$ cat src/rtl/rr_sel_mux_pkg.sv
// Shared constants and helpers for the selectable / round-robin output mux.
// Imported by the interface, the arbiter and the top module.
package rr_sel_mux_pkg;

  localparam int MODE_SEL = 0;
  localparam int MODE_RR  = 1;

  localparam int DEF_WIDTH = 32;
  localparam int DEF_NCH   = 4;

  // Width of a channel index; never below one bit.
  function automatic int idx_w(input int n);
    return (n > 1) ? $clog2(n) : 1;
  endfunction

  // Width of a bit offset into a packed bus of n words of w bits.
  function automatic int off_w(input int n, input int w);
    return ((n * w) > 1) ? $clog2(n * w) : 1;
  endfunction

endpackage

$ cat src/rtl/rr_sel_mux_if.sv
// Request/response bundle between the channel sources, the mux and the
// downstream consumer. slave is the mux side, master the environment side.
interface rr_sel_mux_if
  import rr_sel_mux_pkg::*;
#(
  parameter int WIDTH = DEF_WIDTH,
  parameter int NCH   = DEF_NCH
);

  localparam int SW = idx_w(NCH);

  logic [NCH-1:0]       in_valid;
  logic [NCH*WIDTH-1:0] in_data;
  logic [NCH-1:0]       in_ready;
  logic [SW-1:0]        sel;
  logic                 out_valid;
  logic [WIDTH-1:0]     out_data;
  logic [SW-1:0]        out_ch;
  logic                 out_ready;

  modport master (
    output in_valid, in_data, sel, out_ready,
    input  in_ready, out_valid, out_data, out_ch
  );

  modport slave (
    input  in_valid, in_data, sel, out_ready,
    output in_ready, out_valid, out_data, out_ch
  );

endinterface

$ cat src/rtl/rr_sel_mux_arbiter.sv
// Round-robin grant: first requester strictly after ptr, wrapping at NCH.
// Purely combinational; en gates every grant.
module rr_arbiter
  import rr_sel_mux_pkg::*;
#(
  parameter int NCH = DEF_NCH
) (
  input  logic [NCH-1:0]         req,
  input  logic [idx_w(NCH)-1:0]  ptr,
  input  logic                   en,
  output logic [NCH-1:0]         gnt,
  output logic [idx_w(NCH)-1:0]  gnt_idx
);

  localparam int SW = idx_w(NCH);

  logic [SW-1:0] cand_s;
  logic          found_s;

  // Walk the channels in priority order starting one past the last winner.
  always_comb begin
    gnt     = '0;
    gnt_idx = '0;
    found_s = 1'b0;
    cand_s  = '0;
    for (int k = 1; k <= NCH; k++) begin
      cand_s = SW'((int'(ptr) + k) % NCH);
      if (en && !found_s && req[cand_s]) begin
        gnt[cand_s] = 1'b1;
        gnt_idx     = cand_s;
        found_s     = 1'b1;
      end else begin
        found_s = found_s;
      end
    end
  end

endmodule

$ cat src/rtl/rr_sel_mux.sv
// N-channel to one registered output mux, either software-selected (SEL)
// or round-robin arbitrated (RR), with a single-entry skid-free output stage.
module rr_sel_mux
  import rr_sel_mux_pkg::*;
#(
  parameter int WIDTH = DEF_WIDTH,
  parameter int NCH   = DEF_NCH,
  parameter int MODE  = MODE_SEL
) (
  input logic         clk,
  input logic         rst,
  rr_sel_mux_if.slave bus
);

  localparam int SW = idx_w(NCH);
  localparam int OW = off_w(NCH, WIDTH);

  logic             load_s;
  logic [NCH-1:0]   gnt_s;
  logic [SW-1:0]    gnt_idx_s;
  logic             acc_s;
  logic [OW-1:0]    lsb_s;
  logic [WIDTH-1:0] word_s;

  logic             out_valid_r;
  logic [WIDTH-1:0] out_data_r;
  logic [SW-1:0]    out_ch_r;

  // Loadability depends only on the output stage, never on in_valid.
  always_comb begin
    load_s = !out_valid_r || bus.out_ready;
  end

  if (MODE == MODE_RR) begin : g_rr
    logic [SW-1:0] last_grant_r;

    rr_arbiter #(
      .NCH (NCH)
    ) u_arb (
      .req     (bus.in_valid),
      .ptr     (last_grant_r),
      .en      (load_s && !rst),
      .gnt     (gnt_s),
      .gnt_idx (gnt_idx_s)
    );

    // Priority pointer moves only when a word is actually taken.
    always_ff @(posedge clk) begin
      if (rst) begin
        last_grant_r <= SW'(NCH - 1);
      end else if (acc_s) begin
        last_grant_r <= gnt_idx_s;
      end else begin
        last_grant_r <= last_grant_r;
      end
    end
  end else begin : g_sel
    // Out-of-range selects grant nothing.
    always_comb begin
      gnt_s     = '0;
      gnt_idx_s = bus.sel;
      if (!rst && load_s && (int'(bus.sel) < NCH)) begin
        gnt_s[bus.sel] = 1'b1;
      end else begin
        gnt_s = '0;
      end
    end
  end

  // Only the granted lane is sliced out, so junk on other lanes never loads.
  always_comb begin
    acc_s  = |(bus.in_valid & gnt_s);
    lsb_s  = OW'(int'(gnt_idx_s) * WIDTH);
    word_s = bus.in_data[lsb_s +: WIDTH];
  end

  // Output stage: reload on acceptance, drain on transfer, otherwise hold.
  always_ff @(posedge clk) begin
    if (rst) begin
      out_valid_r <= 1'b0;
      out_data_r  <= '0;
      out_ch_r    <= '0;
    end else if (acc_s) begin
      out_valid_r <= 1'b1;
      out_data_r  <= word_s;
      out_ch_r    <= gnt_idx_s;
    end else if (bus.out_ready) begin
      out_valid_r <= 1'b0;
      out_data_r  <= out_data_r;
      out_ch_r    <= out_ch_r;
    end else begin
      out_valid_r <= out_valid_r;
      out_data_r  <= out_data_r;
      out_ch_r    <= out_ch_r;
    end
  end

  assign bus.in_ready  = gnt_s;
  assign bus.out_valid = out_valid_r;
  assign bus.out_data  = out_data_r;
  assign bus.out_ch    = out_ch_r;

endmodule

$ cat src/flat_wrapper.sv
// flat-port wrapper written by rule: the top's interface ports become plain ports
module rr_sel_mux_flat import rr_sel_mux_pkg::*;
#(
  parameter int WIDTH = DEF_WIDTH,
  parameter int NCH   = DEF_NCH,
  parameter int MODE  = MODE_SEL
)
  (clk, rst, bus_in_valid, bus_in_data, bus_sel, bus_out_ready, bus_in_ready, bus_out_valid, bus_out_data, bus_out_ch);
  rr_sel_mux_if #(.WIDTH(WIDTH), .NCH(NCH)) bus_i ();
  input logic clk;
  input logic rst;
  input wire logic [$bits(bus_i.in_valid)-1:0] bus_in_valid;
  input wire logic [$bits(bus_i.in_data)-1:0] bus_in_data;
  input wire logic [$bits(bus_i.sel)-1:0] bus_sel;
  input wire logic [$bits(bus_i.out_ready)-1:0] bus_out_ready;
  output wire logic [$bits(bus_i.in_ready)-1:0] bus_in_ready;
  output wire logic [$bits(bus_i.out_valid)-1:0] bus_out_valid;
  output wire logic [$bits(bus_i.out_data)-1:0] bus_out_data;
  output wire logic [$bits(bus_i.out_ch)-1:0] bus_out_ch;
  assign bus_i.in_valid = bus_in_valid;
  assign bus_i.in_data = bus_in_data;
  assign bus_i.sel = bus_sel;
  assign bus_i.out_ready = bus_out_ready;
  assign bus_in_ready = bus_i.in_ready;
  assign bus_out_valid = bus_i.out_valid;
  assign bus_out_data = bus_i.out_data;
  assign bus_out_ch = bus_i.out_ch;
  rr_sel_mux #(.WIDTH(WIDTH), .NCH(NCH), .MODE(MODE)) u_core (.clk(clk), .rst(rst), .bus(bus_i));
endmodule
$ cat config.mk
export PLATFORM = asap7
export DESIGN_NAME = rr_sel_mux_flat
export DESIGN_NICKNAME = d
export VERILOG_FILES = /design/src/rtl/rr_sel_mux_pkg.sv /design/src/rtl/rr_sel_mux_if.sv /design/src/rtl/rr_sel_mux_arbiter.sv /design/src/rtl/rr_sel_mux.sv /design/src/flat_wrapper.sv
export SDC_FILE = /design/constraint.sdc
export NUM_CORES = 1
export LEC_CHECK = 0
export ABC_AREA = 0
export ABC_CLOCK_PERIOD_IN_PS = 370
export BUFFER_PORTS_ARGS = -buffer_cell BUFx2_ASAP7_75t_R
export CAP_MARGIN = 20
export CORE_ASPECT_RATIO = 1.5
export CORE_MARGIN = 1
export CORE_UTILIZATION = 51
export CORNER = TC
export CTS_CLUSTER_DIAMETER = 30
export DETAILED_ROUTE_END_ITERATION = 10
export PLACE_DENSITY_LB_ADDON = 0.08
export SLEW_MARGIN = 10
export SYNTH_ARGS = -nofsm -noshare
export SYNTH_HDL_FRONTEND = slang
export SYNTH_SLANG_ARGS = --single-unit
$ cat constraint.sdc
# times in ps, capacitances in fF
create_clock -name clk -period 370 [get_ports clk]
set_clock_uncertainty 10 [all_clocks]
set_input_delay 18.5 -clock clk [delete_from_list [all_inputs] [get_ports clk]]
set_output_delay 18.5 -clock clk [all_outputs]
set_load 10 [all_outputs]
Yosys cells after proc, flatten, opt, wreduce, memory -nomap -nowiden
Index checks and enable logic that the tools add are counted.

Output and inout bits: 39. Logic and storage cells: 19. Register bits: 35. Input bits: 137.

Shift-type cells: 1. Bitwise gates (word level): 1. Reductions and logical operators: 7. Multiplexer cells: 5. Magnitude comparators: 2.

Operators by type and width (count): variable part select 128 x 8 -> 32 bit (1); AND 4 bit (1); two-way mux 4 bit (1); OR reduction 4 bit (1); less-than comparator 2 x 3 -> 1 bit (second input constant) (1); two-way mux 1 bit (3); demux 1 bit (select 2 bit) (1); >= comparator 2 x 1 -> 1 bit (second input constant) (1); logical AND 1 bit (2); zero test 1 bit (2); nonzero test 2 bit (1); logical OR 1 bit (1).

Depth between registers and ports, before layout
Gate-level depths: netlist of run 1.

Depth after elaboration: 8. Depth in mapped cells: 8. Depth with buffers taken out: 5.

Worst setup path before layout of run 1
Ideal clock, no wire load.

Path kind: flip-flop to flip-flop. Start: register u_core.out_valid_r, in the netlist u_core.bus.out_valid. End: register u_core.out_data_r[10], in the netlist u_core.bus.out_data[10]. Path buffers: 2. Period minus slack after synthesis: 262.7 ps. Setup slack: 107.3 ps. Data arrival time: 232.1 ps. Required time: 339.3 ps. Cell stages (with the launch flop): 8. Library setup time: 20.7 ps. Cells stage by stage: DFFHQNx1 > OR2x2 > AND3x2 > AO32x1 > BUFx6f > BUFx4f > OR4x1 > OAI21x1.

Word-level cells in the longest chain between the ends: 6.

RTL lines: from (decl) (line rr_sel_mux.sv:25) `logic out_valid_r;`; from (signal assigned) (line rr_sel_mux.sv:92) `out_valid_r <= out_valid_r;`; zero test 1 bit (line rr_sel_mux.sv:31) `load_s = !out_valid_r || bus.out_ready;`; logical OR 1 bit (line rr_sel_mux.sv:31); logical AND 1 bit (line rr_sel_mux.sv:62) `if (!rst && load_s && (int'(bus.sel) < NCH)) begin`; two-way mux 4 bit (line rr_sel_mux.sv:62); AND 4 bit (line rr_sel_mux.sv:72) `acc_s = |(bus.in_valid & gnt_s);`; OR reduction 4 bit (line rr_sel_mux.sv:72); to (signal assigned) (line rr_sel_mux.sv:85) `out_data_r <= word_s;`; to (signal assigned) (line rr_sel_mux.sv:89) `out_data_r <= out_data_r;`; to (signal assigned) (line rr_sel_mux.sv:93) `out_data_r <= out_data_r;`; to (decl) (line rr_sel_mux.sv:26) `logic [WIDTH-1:0] out_data_r;`.

No other way between the ends. A chain may end at the register's enable or synchronous reset.

Final worst setup path of run 1
Start: register u_core.out_valid_r, in the netlist u_core.bus.out_valid. End: register u_core.out_ch_r[1], in the netlist u_core.bus.out_ch[1].

Word-level cells in the longest chain between the ends: 6.

RTL lines: zero test 1 bit (line rr_sel_mux.sv:31); logical OR 1 bit (line rr_sel_mux.sv:31); logical AND 1 bit (line rr_sel_mux.sv:62); two-way mux 4 bit (line rr_sel_mux.sv:62); AND 4 bit (line rr_sel_mux.sv:72); OR reduction 4 bit (line rr_sel_mux.sv:72); to (signal assigned) (line rr_sel_mux.sv:86) `out_ch_r <= gnt_idx_s;`; to (signal assigned) (line rr_sel_mux.sv:90) `out_ch_r <= out_ch_r;`; to (signal assigned) (line rr_sel_mux.sv:94) `out_ch_r <= out_ch_r;`; to (decl) (line rr_sel_mux.sv:27) `logic [SW-1:0] out_ch_r;`.

No other way between the ends.

==> qor.csv, run 1 <==
stage;metric;value;unit
run_status;run_status;completed;
finish;fin_area;57.6;um^2
floorplan;core.rowCount;40;
floorplan;start_util;52.4;%
power;powerDensity;6690;mW/mm^2
timing;setup_viol;0;
critical_path;startpoint;u_core.bus.out_valid;
synth;synth_seq_cells;35;
drt;dr.pass1.iters;4;
placed_design;dp_cells;611;
critical_path;endpoint;u_core.bus.out_ch[1];
floorplan;coreArea;79.3;um^2
finish;antennaDiodeCount;0;
synth;syn-num-nets;519;
power;peakVddDrop;0.00226;V
finish;nets;715;
critical_path;path_class;register to register;
critical_path;reg2reg_depth;7;
synth;synth_area;41.6;um^2
clock_tree;root_buffer;BUFx4;
floorplan;dieArea;122;um^2
timing;hold_violations;0;
synth;synth_area_leaders;DFFHQNx1, OAI21x1, OA211x2, OR4x1, INVx1;
timing;maxSlewViolCount;0;
drt;drt-m2-wl;313;um
clock_tree;clk_latency;53;ps
min_path;hp-class;input pin to register;
timing;tns;0;ps
clock_tree;cts_hold_buf;40;
critical_path;end_kind;register;
timing;worst_slew_pin_slew;215;ps
clock_tree;cts_setup_buffers;0;
synth;synth_area_per_cell;0.109;um^2
clock_tree;htree_num_levels;2;
drt;wl_m4;123;um
critical_path;worst-r2r-setup-slack;38;ps
power;leakage;48.7;nW
synth;yosysTopAreaCell;DFFHQNx1;
floorplan;die_w;9.37;um
drt;routed.top_layer;M5;
grt;grt_max_degree;97;
floorplan;die_h;13.1;um
grt;grt_use_total;11.0;%
drt;wl_per_cell;1.65;um
timing;period_share;89.8;%
timing;period_needed;332;ps
finish;synthToLayoutAreaGrowth;38.5;%
timing;rsz0062_at_grt;no;
clock_tree;cts_resized;0;
placed_design;placed_area;54.1;um^2
timing;relSlewSlack;32.7;%
synth;synthesis.instances;382;
critical_path;crit_fanout;20;
synth;synth-seq-area-share;24.5;%
grt;grt_pass1_wl;1750;um
drt;via_count;3937;
finish;layout_common_cells;BUFx2, INVx1, OAI21x1;
drt;drc_errors;0;
timing;fmax;3010;MHz
power;fin_total_pwr;0.000385;W
finish;stdcell_count;657;
finish;final_core_util;72.6;%
drt;ant_nets;0;
floorplan;io_pins;176;
clock_tree;clock_path_buffers;2;
critical_path;crit_required;402;ps
critical_path;startpoint_type;register;
drt;wirelength;1080;um
clock_tree;cts_tree;done;
grt;grt_pass1_vias;4141;
synth;ys.warnings.count;1;
finish;final_common_cell;BUFx2;
critical_path;r2r_start;u_core.bus.out_valid;
drt;avgViaCountPerCell;5.99;
critical_path;cp.arrival;364;ps
run;drv_cap;0;
synth;synth.distinct_cells;23;
placed_design;hpwl;857;um
grt;overflow;0;
finish;drive_gt1_share;52.9;%
drt;wl_m3;556;um
drt;drt_iter0_drc;56;
clock_tree;cts_sinks;35;
synth;synth_top_area_share;24.5;%
clock_tree;clkSlewWorstSetupHoldPaths;19;ps
critical_path;r2r_end;u_core.bus.out_ch[1];
placed_design;port-buffer-count;175;
placed_design;place_congestion;0.551;
clock_tree;numCtsBuffers;5;
==> where the power goes <==
| group | leakage [nW] | switching [W] | total, W | internal [W] |
|---|---|---|---|---|
| clock | 0.665 | 0.0000323 | 0.0000595 | 0.0000272 |
| combinational | 40.1 | 0.000111 | 0.000187 | 0.0000761 |
| sequential | 7.90 | 0.00000732 | 0.000139 | 0.000132 |
| total | 48.7 | 0.000150 | 0.000385 | 0.000235 |
==> through the flow <==
step / worst slack [ps] / hold WS (ps)
CTS: 39.0 / 3.65
global placement: 57.3 / 45.6
finish: 37.9 / 4.89
detailed placement: 51.6 / 46.5
floorplan: 107 / 28.5
global route: 25.1 / 4.12
==> sequential cells by signal, indices dropped and copies added (netlist names) <==
name	count
u_core.bus.out_ch	2
u_core.bus.out_data	32
u_core.bus.out_valid	1
==> kinds of logic (layout without fill, tap and decap cells) <==
| group | after synthesis | count (layout) | synth area share, % |
|---|---|---|---|
| AOI/OAI and AO/OA | 133 | 133 | 35.2 |
| DFF | 35 | 35 | 24.5 |
| buffers and inverters | 106 | 301 | 16.2 |
| and+or+nand+nor | 108 | 108 | 24.0 |
==> how the worst min path moves through the flow <==
| stage | from | end | slack, ps | cells after the start |
|---|---|---|---|---|
| after global placement | bus_out_ready | u_core.bus.out_valid | 46 | 3 |
| after CTS | bus_out_ready | u_core.bus.out_valid | 4 | 4 |
| final | bus_out_ready | u_core.bus.out_valid | 5 | 4 |
| after detailed placement | bus_out_ready | u_core.bus.out_valid | 47 | 3 |
| after floorplan | bus_out_ready | u_core.bus.out_valid | 28 | 2 |
| after global routing | bus_out_ready | u_core.bus.out_valid | 4 | 4 |
==> critical path, cell delays in order (launching register included) <==
cell	delay (ps)
DFFHQNx1	56
OR2x2	30
AND3x2	34
AO32x1	71
NOR2x2	23
BUFx3	48
AOI221x1	22
BUFx2	22
==> cells in the mapped netlist (all sizes together) <==
master / number
INV: 70
OAI21: 64
BUF: 36
DFFHQN: 35
AO21: 33
OA211: 33
OR2: 33
NAND2: 32
OR4: 32
AND2: 4
AND3: 4
NOR2: 2
AO32: 1
AOI21: 1
AOI221: 1
OR3: 1
==> area by class of cell <==
class | instances | area [um^2]
Multi-Input combinational cell | 241 | 24.6
Fill cell | 497 | 21.7
Timing Repair Buffer | 225 | 16.7
Sequential cell | 35 | 10.2
Inverter | 70 | 3.09
Tap cell | 80 | 2.33
Clock buffer | 6 | 0.583
==> routing by layer <==
| layer | up-vias | GRT usage, % |
|---|---|---|
| M7 | - | 0 |
| M6 | 0 | 0 |
| M5 | 0 | 5.16 |
| M4 | 97 | 5.10 |
| M3 | 254 | 24.9 |
| M2 | 1918 | 18.4 |
| M1 | 1668 | - |
Note: power is estimated with default switching activity, not from simulation.
==> run 2: changes to the inputs <==
--- a/config.mk
+++ b/config.mk
@@ -16,6 +16,7 @@
 export CTS_CLUSTER_DIAMETER = 30
 export DETAILED_ROUTE_END_ITERATION = 10
 export PLACE_DENSITY_LB_ADDON = 0.08
+export RECOVER_POWER = 50
 export SLEW_MARGIN = 10
 export SYNTH_ARGS = -nofsm -noshare
 export SYNTH_HDL_FRONTEND = slang
==> run 2 against run 1 <==
Design area about the same. Count of clock-buffer cells in the layout unchanged. Total power about the same. Hold slack about the same. Setup slack worse by 0.091 ps. Critical endpoint unchanged. Largest cell class unchanged.
==> qor.csv, run 2 (same netlist as run 1, synthesis figures left out) <==
stage;metric;value;unit
clock_tree;clk_latency;53;ps
clock_tree;root_buffer;BUFx4;
timing;period_needed;332;ps
clock_tree;cts_sinks;35;
critical_path;cp.arrival;364;ps
clock_tree;htree_num_levels;2;
clock_tree;cts_resized;0;
timing;maxSlewViolCount;0;
grt;overflow;0;
timing;period_share;89.8;%
finish;drive_gt1_share;52.9;%
grt;grt_max_degree;97;
timing;hold_violations;0;
drt;drt_iter0_drc;56;
finish;final_core_util;72.6;%
timing;fmax;3010;MHz
timing;tns;0;ps
drt;avgViaCountPerCell;6.00;
timing;relSlewSlack;32.7;%
clock_tree;numCtsBuffers;5;
placed_design;port-buffer-count;175;
drt;dr.pass1.iters;4;
drt;ant_nets;0;
floorplan;core.rowCount;40;
timing;worst_slew_pin_slew;215;ps
floorplan;start_util;52.4;%
clock_tree;clock_path_buffers;2;
floorplan;die_h;13.1;um
power;leakage;48.6;nW
run;drv_cap;0;
run_status;run_status;completed;
finish;layout_common_cells;BUFx2, INVx1, OAI21x1;
finish;final_common_cell;BUFx2;
grt;grt_use_total;11.0;%
floorplan;io_pins;176;
floorplan;die_w;9.37;um
drt;drc_errors;0;
power;peakVddDrop;0.00226;V
min_path;hp-class;input pin to register;
min_path;min_path_cells;4;
timing;rsz0062_at_grt;no;
placed_design;place_congestion;0.551;
finish;largest_reg_flops;32;
critical_path;crit_fanout;20;
timing;setup_viol;0;
finish;antennaDiodeCount;0;
critical_path;crit_required;402;ps
critical_path;startpoint_type;register;
placed_design;hpwl;857;um
grt;grt_pass1_vias;4141;
floorplan;coreArea;79.3;um^2
drt;wl_per_cell;1.65;um
critical_path;path_class;register to register;
drt;via_count;3940;
power;powerDensity;6690;mW/mm^2
clock_tree;clkSlewWorstSetupHoldPaths;19;ps
drt;wirelength;1080;um
finish;synthToLayoutAreaGrowth;38.4;%
floorplan;dieArea;122;um^2
finish;nets;715;
grt;grt_pass1_wl;1750;um
critical_path;reg2reg_depth;7;
critical_path;end_kind;register;
clock_tree;cts_tree;done;
==> run 2: cell types whose count changed in the layout (fill, tap and decap cells not counted) <==
cell   change
BUFx3      -1
BUFx2      +1
==> run 2: critical path, stage by stage (launching register included) <==
cell      delay (ps)
DFFHQNx1          56
OR2x2             30
AND3x2            34
AO32x1            71
NOR2x2            23
BUFx3             48
AOI221x1          22
BUFx2             22
==> run 2: stage by stage <==
| step | cells | total power, W | instance area (um^2) | hold WS (ps) | worst slack (ps) |
|---|---|---|---|---|---|
| 5_1_grt | 657 | 0.000398 | 57.6 | 4.12 | 25.1 |
| 4_1_cts | 657 | 0.000387 | 57.6 | 3.65 | 39.0 |
| 3_3_place_gp | 611 | 0.000321 | 54.1 | 45.6 | 57.3 |
| 3_5_place_dp | 611 | 0.000323 | 54.1 | 46.5 | 51.6 |
| 2_1_floorplan | 382 | 0.000280 | 41.6 | 28.5 | 107 |
| 6_report | 657 | 0.000385 | 57.6 | 4.91 | 37.8 |
==> run 2: routing by layer <==
layer | GRT usage, % | wire [um] | part of all wire, %
M7 | 0 | 0 | 0
M6 | 0 | 0 | 0
M5 | 5.16 | 89 | 8.2
M4 | 5.10 | 123 | 11
M3 | 24.9 | 555 | 51
M2 | 18.4 | 313 | 29
==> run 2: layout make-up <==
| type | count | area [um^2] |
|---|---|---|
| Multi-Input combinational cell | 241 | 24.6 |
| Fill cell | 498 | 21.8 |
| Timing Repair Buffer | 225 | 16.7 |
| Sequential cell | 35 | 10.2 |
| Inverter | 70 | 3.09 |
| Tap cell | 80 | 2.33 |
| Clock buffer | 6 | 0.583 |
==> run 2: final timing paths <==
check / from / slack, ps / end
worst max register to register: u_core.bus.out_valid / 38 / u_core.bus.out_ch[1]
worst min-delay path: bus_out_ready / 5 / u_core.bus.out_valid
worst min register to register: u_core.bus.out_data[12] / 53 / u_core.bus.out_data[12]
worst max-delay path: u_core.bus.out_valid / 38 / u_core.bus.out_ch[1]
==> run 2: timing repair <==
action	CTS	global route
setup buffers	0	0
hold endpoints to repair	35	0
hold buffers	40	0
==> run 2: where the power goes <==
group	internal, W	switching, W
registers	0.000132	0.00000732
clock network	0.0000272	0.0000323
logic	0.0000761	0.000111
total	0.000235	0.000150
==> run 3: changes to the inputs <==
--- a/config.mk
+++ b/config.mk
@@ -6,12 +6,12 @@
 export NUM_CORES = 1
 export LEC_CHECK = 0
 export ABC_AREA = 0
-export ABC_CLOCK_PERIOD_IN_PS = 370
+export ABC_CLOCK_PERIOD_IN_PS = 280
 export BUFFER_PORTS_ARGS = -buffer_cell BUFx2_ASAP7_75t_R
 export CAP_MARGIN = 20
 export CORE_ASPECT_RATIO = 1.5
 export CORE_MARGIN = 1
-export CORE_UTILIZATION = 51
+export CORE_UTILIZATION = 43
 export CORNER = TC
 export CTS_CLUSTER_DIAMETER = 30
 export DETAILED_ROUTE_END_ITERATION = 10
==> constraint.sdc (replaced) <==
# times in ps, capacitances in fF
create_clock -name clk -period 280 [get_ports clk]
set_clock_uncertainty 10 [all_clocks]
set_input_delay 14 -clock clk [delete_from_list [all_inputs] [get_ports clk]]
set_output_delay 14 -clock clk [all_outputs]
set_load 10 [all_outputs]
==> run 3 against run 2 <==
Fmax up 23%. Combinational power up 33%. Die area up 15%.
==> qor.csv, run 3 (same netlist as run 1, synthesis figures left out) <==
stage;metric;value;unit
drt;drc_errors;0;
clock_tree;cts_resized;0;
power;leakage;49.9;nW
critical_path;startpoint;u_core.bus.out_valid;
finish;drive_gt1_share;53.2;%
timing;tns;0;ps
finish;final_common_cell;BUFx2;
floorplan;dieArea;141;um^2
drt;drt_iter0_drc;72;
timing;period_share;96.4;%
power;combPwrFrac;46.5;%
timing;fmax;3700;MHz
timing;setup_viol;0;
timing;rsz0062_at_grt;no;
critical_path;slowest_stage;DFFHQNx1;
drt;wirelength;1100;um
finish;largest_reg_flops;32;
clock_tree;clkSlewWorstSetupHoldPaths;21;ps
clock_tree;numCtsBuffers;5;
power;switchingPower;0.000204;W
placed_design;port-buffer-count;175;
critical_path;crit_fanout;14;
floorplan;coreArea;94.9;um^2
power;power_frac_seq;34.3;%
timing;period_needed;270;ps
critical_path;path_buf_inv;1;
finish;stdcell_count;669;
clock_tree;htree_num_levels;2;
grt;grt_use_total;9.91;%
floorplan;core.rowCount;44;
critical_path;startpoint_type;register;
clock_tree;clock_path_buffers;2;
finish;antennaDiodeCount;0;
grt;grt_max_degree;101;
floorplan;die_w;10.0;um
timing;maxSlewViolCount;0;
critical_path;path_class;register to register;
clock_tree;cts_setup_buffers;0;
grt;grt_pass1_wl;1800;um
drt;wl_per_cell;1.64;um
timing;worst_slew_pin_slew;148;ps
placed_design;place_congestion;0.545;
finish;nets;717;
floorplan;io_pins;176;
grt;overflow;0;
clock_tree;root_buffer;BUFx4;
timing;hold_violations;0;
clock_tree;cts_tree;done;
drt;avgViaCountPerCell;6.00;
drt;ant_nets;0;
min_path;hold_start;bus_in_data[26];
critical_path;crit_required;313;ps
min_path;hp-class;input pin to register;
finish;synthToLayoutAreaGrowth;40.7;%
power;clkPwrFrac;19.2;%
grt;grt_pass1_vias;4064;
placed_design;dp_cells;622;
finish;layout_common_cells;BUFx2, INVx1, OAI21x1;
clock_tree;cts_sinks;35;
critical_path;max_stage_delay;56;ps
critical_path;path_cells;OR2x2 > AND3x2 > AO32x1 > BUFx3 > OR4x1 > OAI21x1;
run_status;run_status;completed;
run;drv_cap;0;
power;p_sw_share;38.2;%
power;powerDensity;9120;mW/mm^2
timing;relSlewSlack;53.8;%
power;peakVddDrop;0.00269;V
floorplan;start_util;43.8;%
placed_design;hpwl;850;um
critical_path;cp.arrival;303;ps
power;internal_power;0.000330;W
critical_path;r2r_start;u_core.bus.out_valid;
critical_path;crit_family;simple AND/OR/NAND/NOR gates;
floorplan;die_h;14.0;um
critical_path;end_kind;register;
drt;via_count;4012;
drt;dr.pass1.iters;3;
clock_tree;clk_latency;55;ps
-- run 3: changes by cell type in the layout (fill, tap and decap cells not counted) --
| cell | previous run | this run |
|---|---|---|
| BUFx3 | 7 | 8 |
| BUFx10 | 0 | 2 |
| BUFx2 | 216 | 215 |
| BUFx6f | 3 | 5 |
-- run 3: repair_timing --
action	CTS	global route
endpoints found under the setup margin	0	0
endpoints found under the hold margin	35	0
hold buffers	39	0
-- run 3: through the flow --
| step | worst slack [ps] | hold slack, ps | util (%) | area (um^2) | total power [W] |
|---|---|---|---|---|---|
| 2_1_floorplan | 17.3 | 24.0 | - | 41.6 | 0.000370 |
| 6_report | 10.1 | 1.68 | 61.6 | 58.5 | 0.000534 |
| 5_1_grt | 3.96 | 0.438 | 61.6 | 58.5 | 0.000551 |
| 3_5_place_dp | 9.41 | 45.2 | 57.7 | 54.8 | 0.000430 |
| 3_3_place_gp | 14.1 | 45.6 | 57.7 | 54.8 | 0.000428 |
| 4_1_cts | 12.7 | 0.0696 | 61.6 | 58.5 | 0.000537 |
-- run 3: worst paths after layout --
check | slack (ps) | to | cells past startpoint
worst max register to register | 10 | u_core.bus.out_data[20] | 6
worst max-delay path | 10 | u_core.bus.out_data[20] | 6
worst min register to register | 49 | u_core.bus.out_ch[1] | 1
worst min-delay path | 2 | u_core.bus.out_data[26] | 5
-- run 3: power groups by stage --
stage | sequential, W | combinational, W | clock (W)
2_1_floorplan | 0.000188 | 0.000182 | 0
3_3_place_gp | 0.000189 | 0.000239 | 0
3_5_place_dp | 0.000189 | 0.000240 | 0
4_1_cts | 0.000183 | 0.000250 | 0.000104
5_1_grt | 0.000184 | 0.000259 | 0.000108
6_report | 0.000183 | 0.000248 | 0.000102
-- run 3: layout make-up --
| type | instances | area [um^2] |
|---|---|---|
| Timing Repair Buffer | 227 | 17.2 |
| Sequential cell | 35 | 10.2 |
| Inverter | 70 | 3.09 |
| Clock buffer | 8 | 0.860 |
| Tap cell | 88 | 2.57 |
| Fill cell | 584 | 36.4 |
| Multi-Input combinational cell | 241 | 24.6 |
-- run 3: per-layer routing --
layer | vias to the layer above | GRT usage [%] | wire length (um)
M5 | 0 | 4.63 | 79
M1 | 1674 | - | -
M2 | 2007 | 18.5 | 355
M7 | - | 0 | 0
M3 | 251 | 20.2 | 530
M4 | 80 | 5.04 | 132
M6 | 0 | 0 | 0
-- run 3: tightest hold or removal path, delay by kind of cell --
kind,cells,cell delay [ps]
compound gates,3,47
buf+inv,2,21
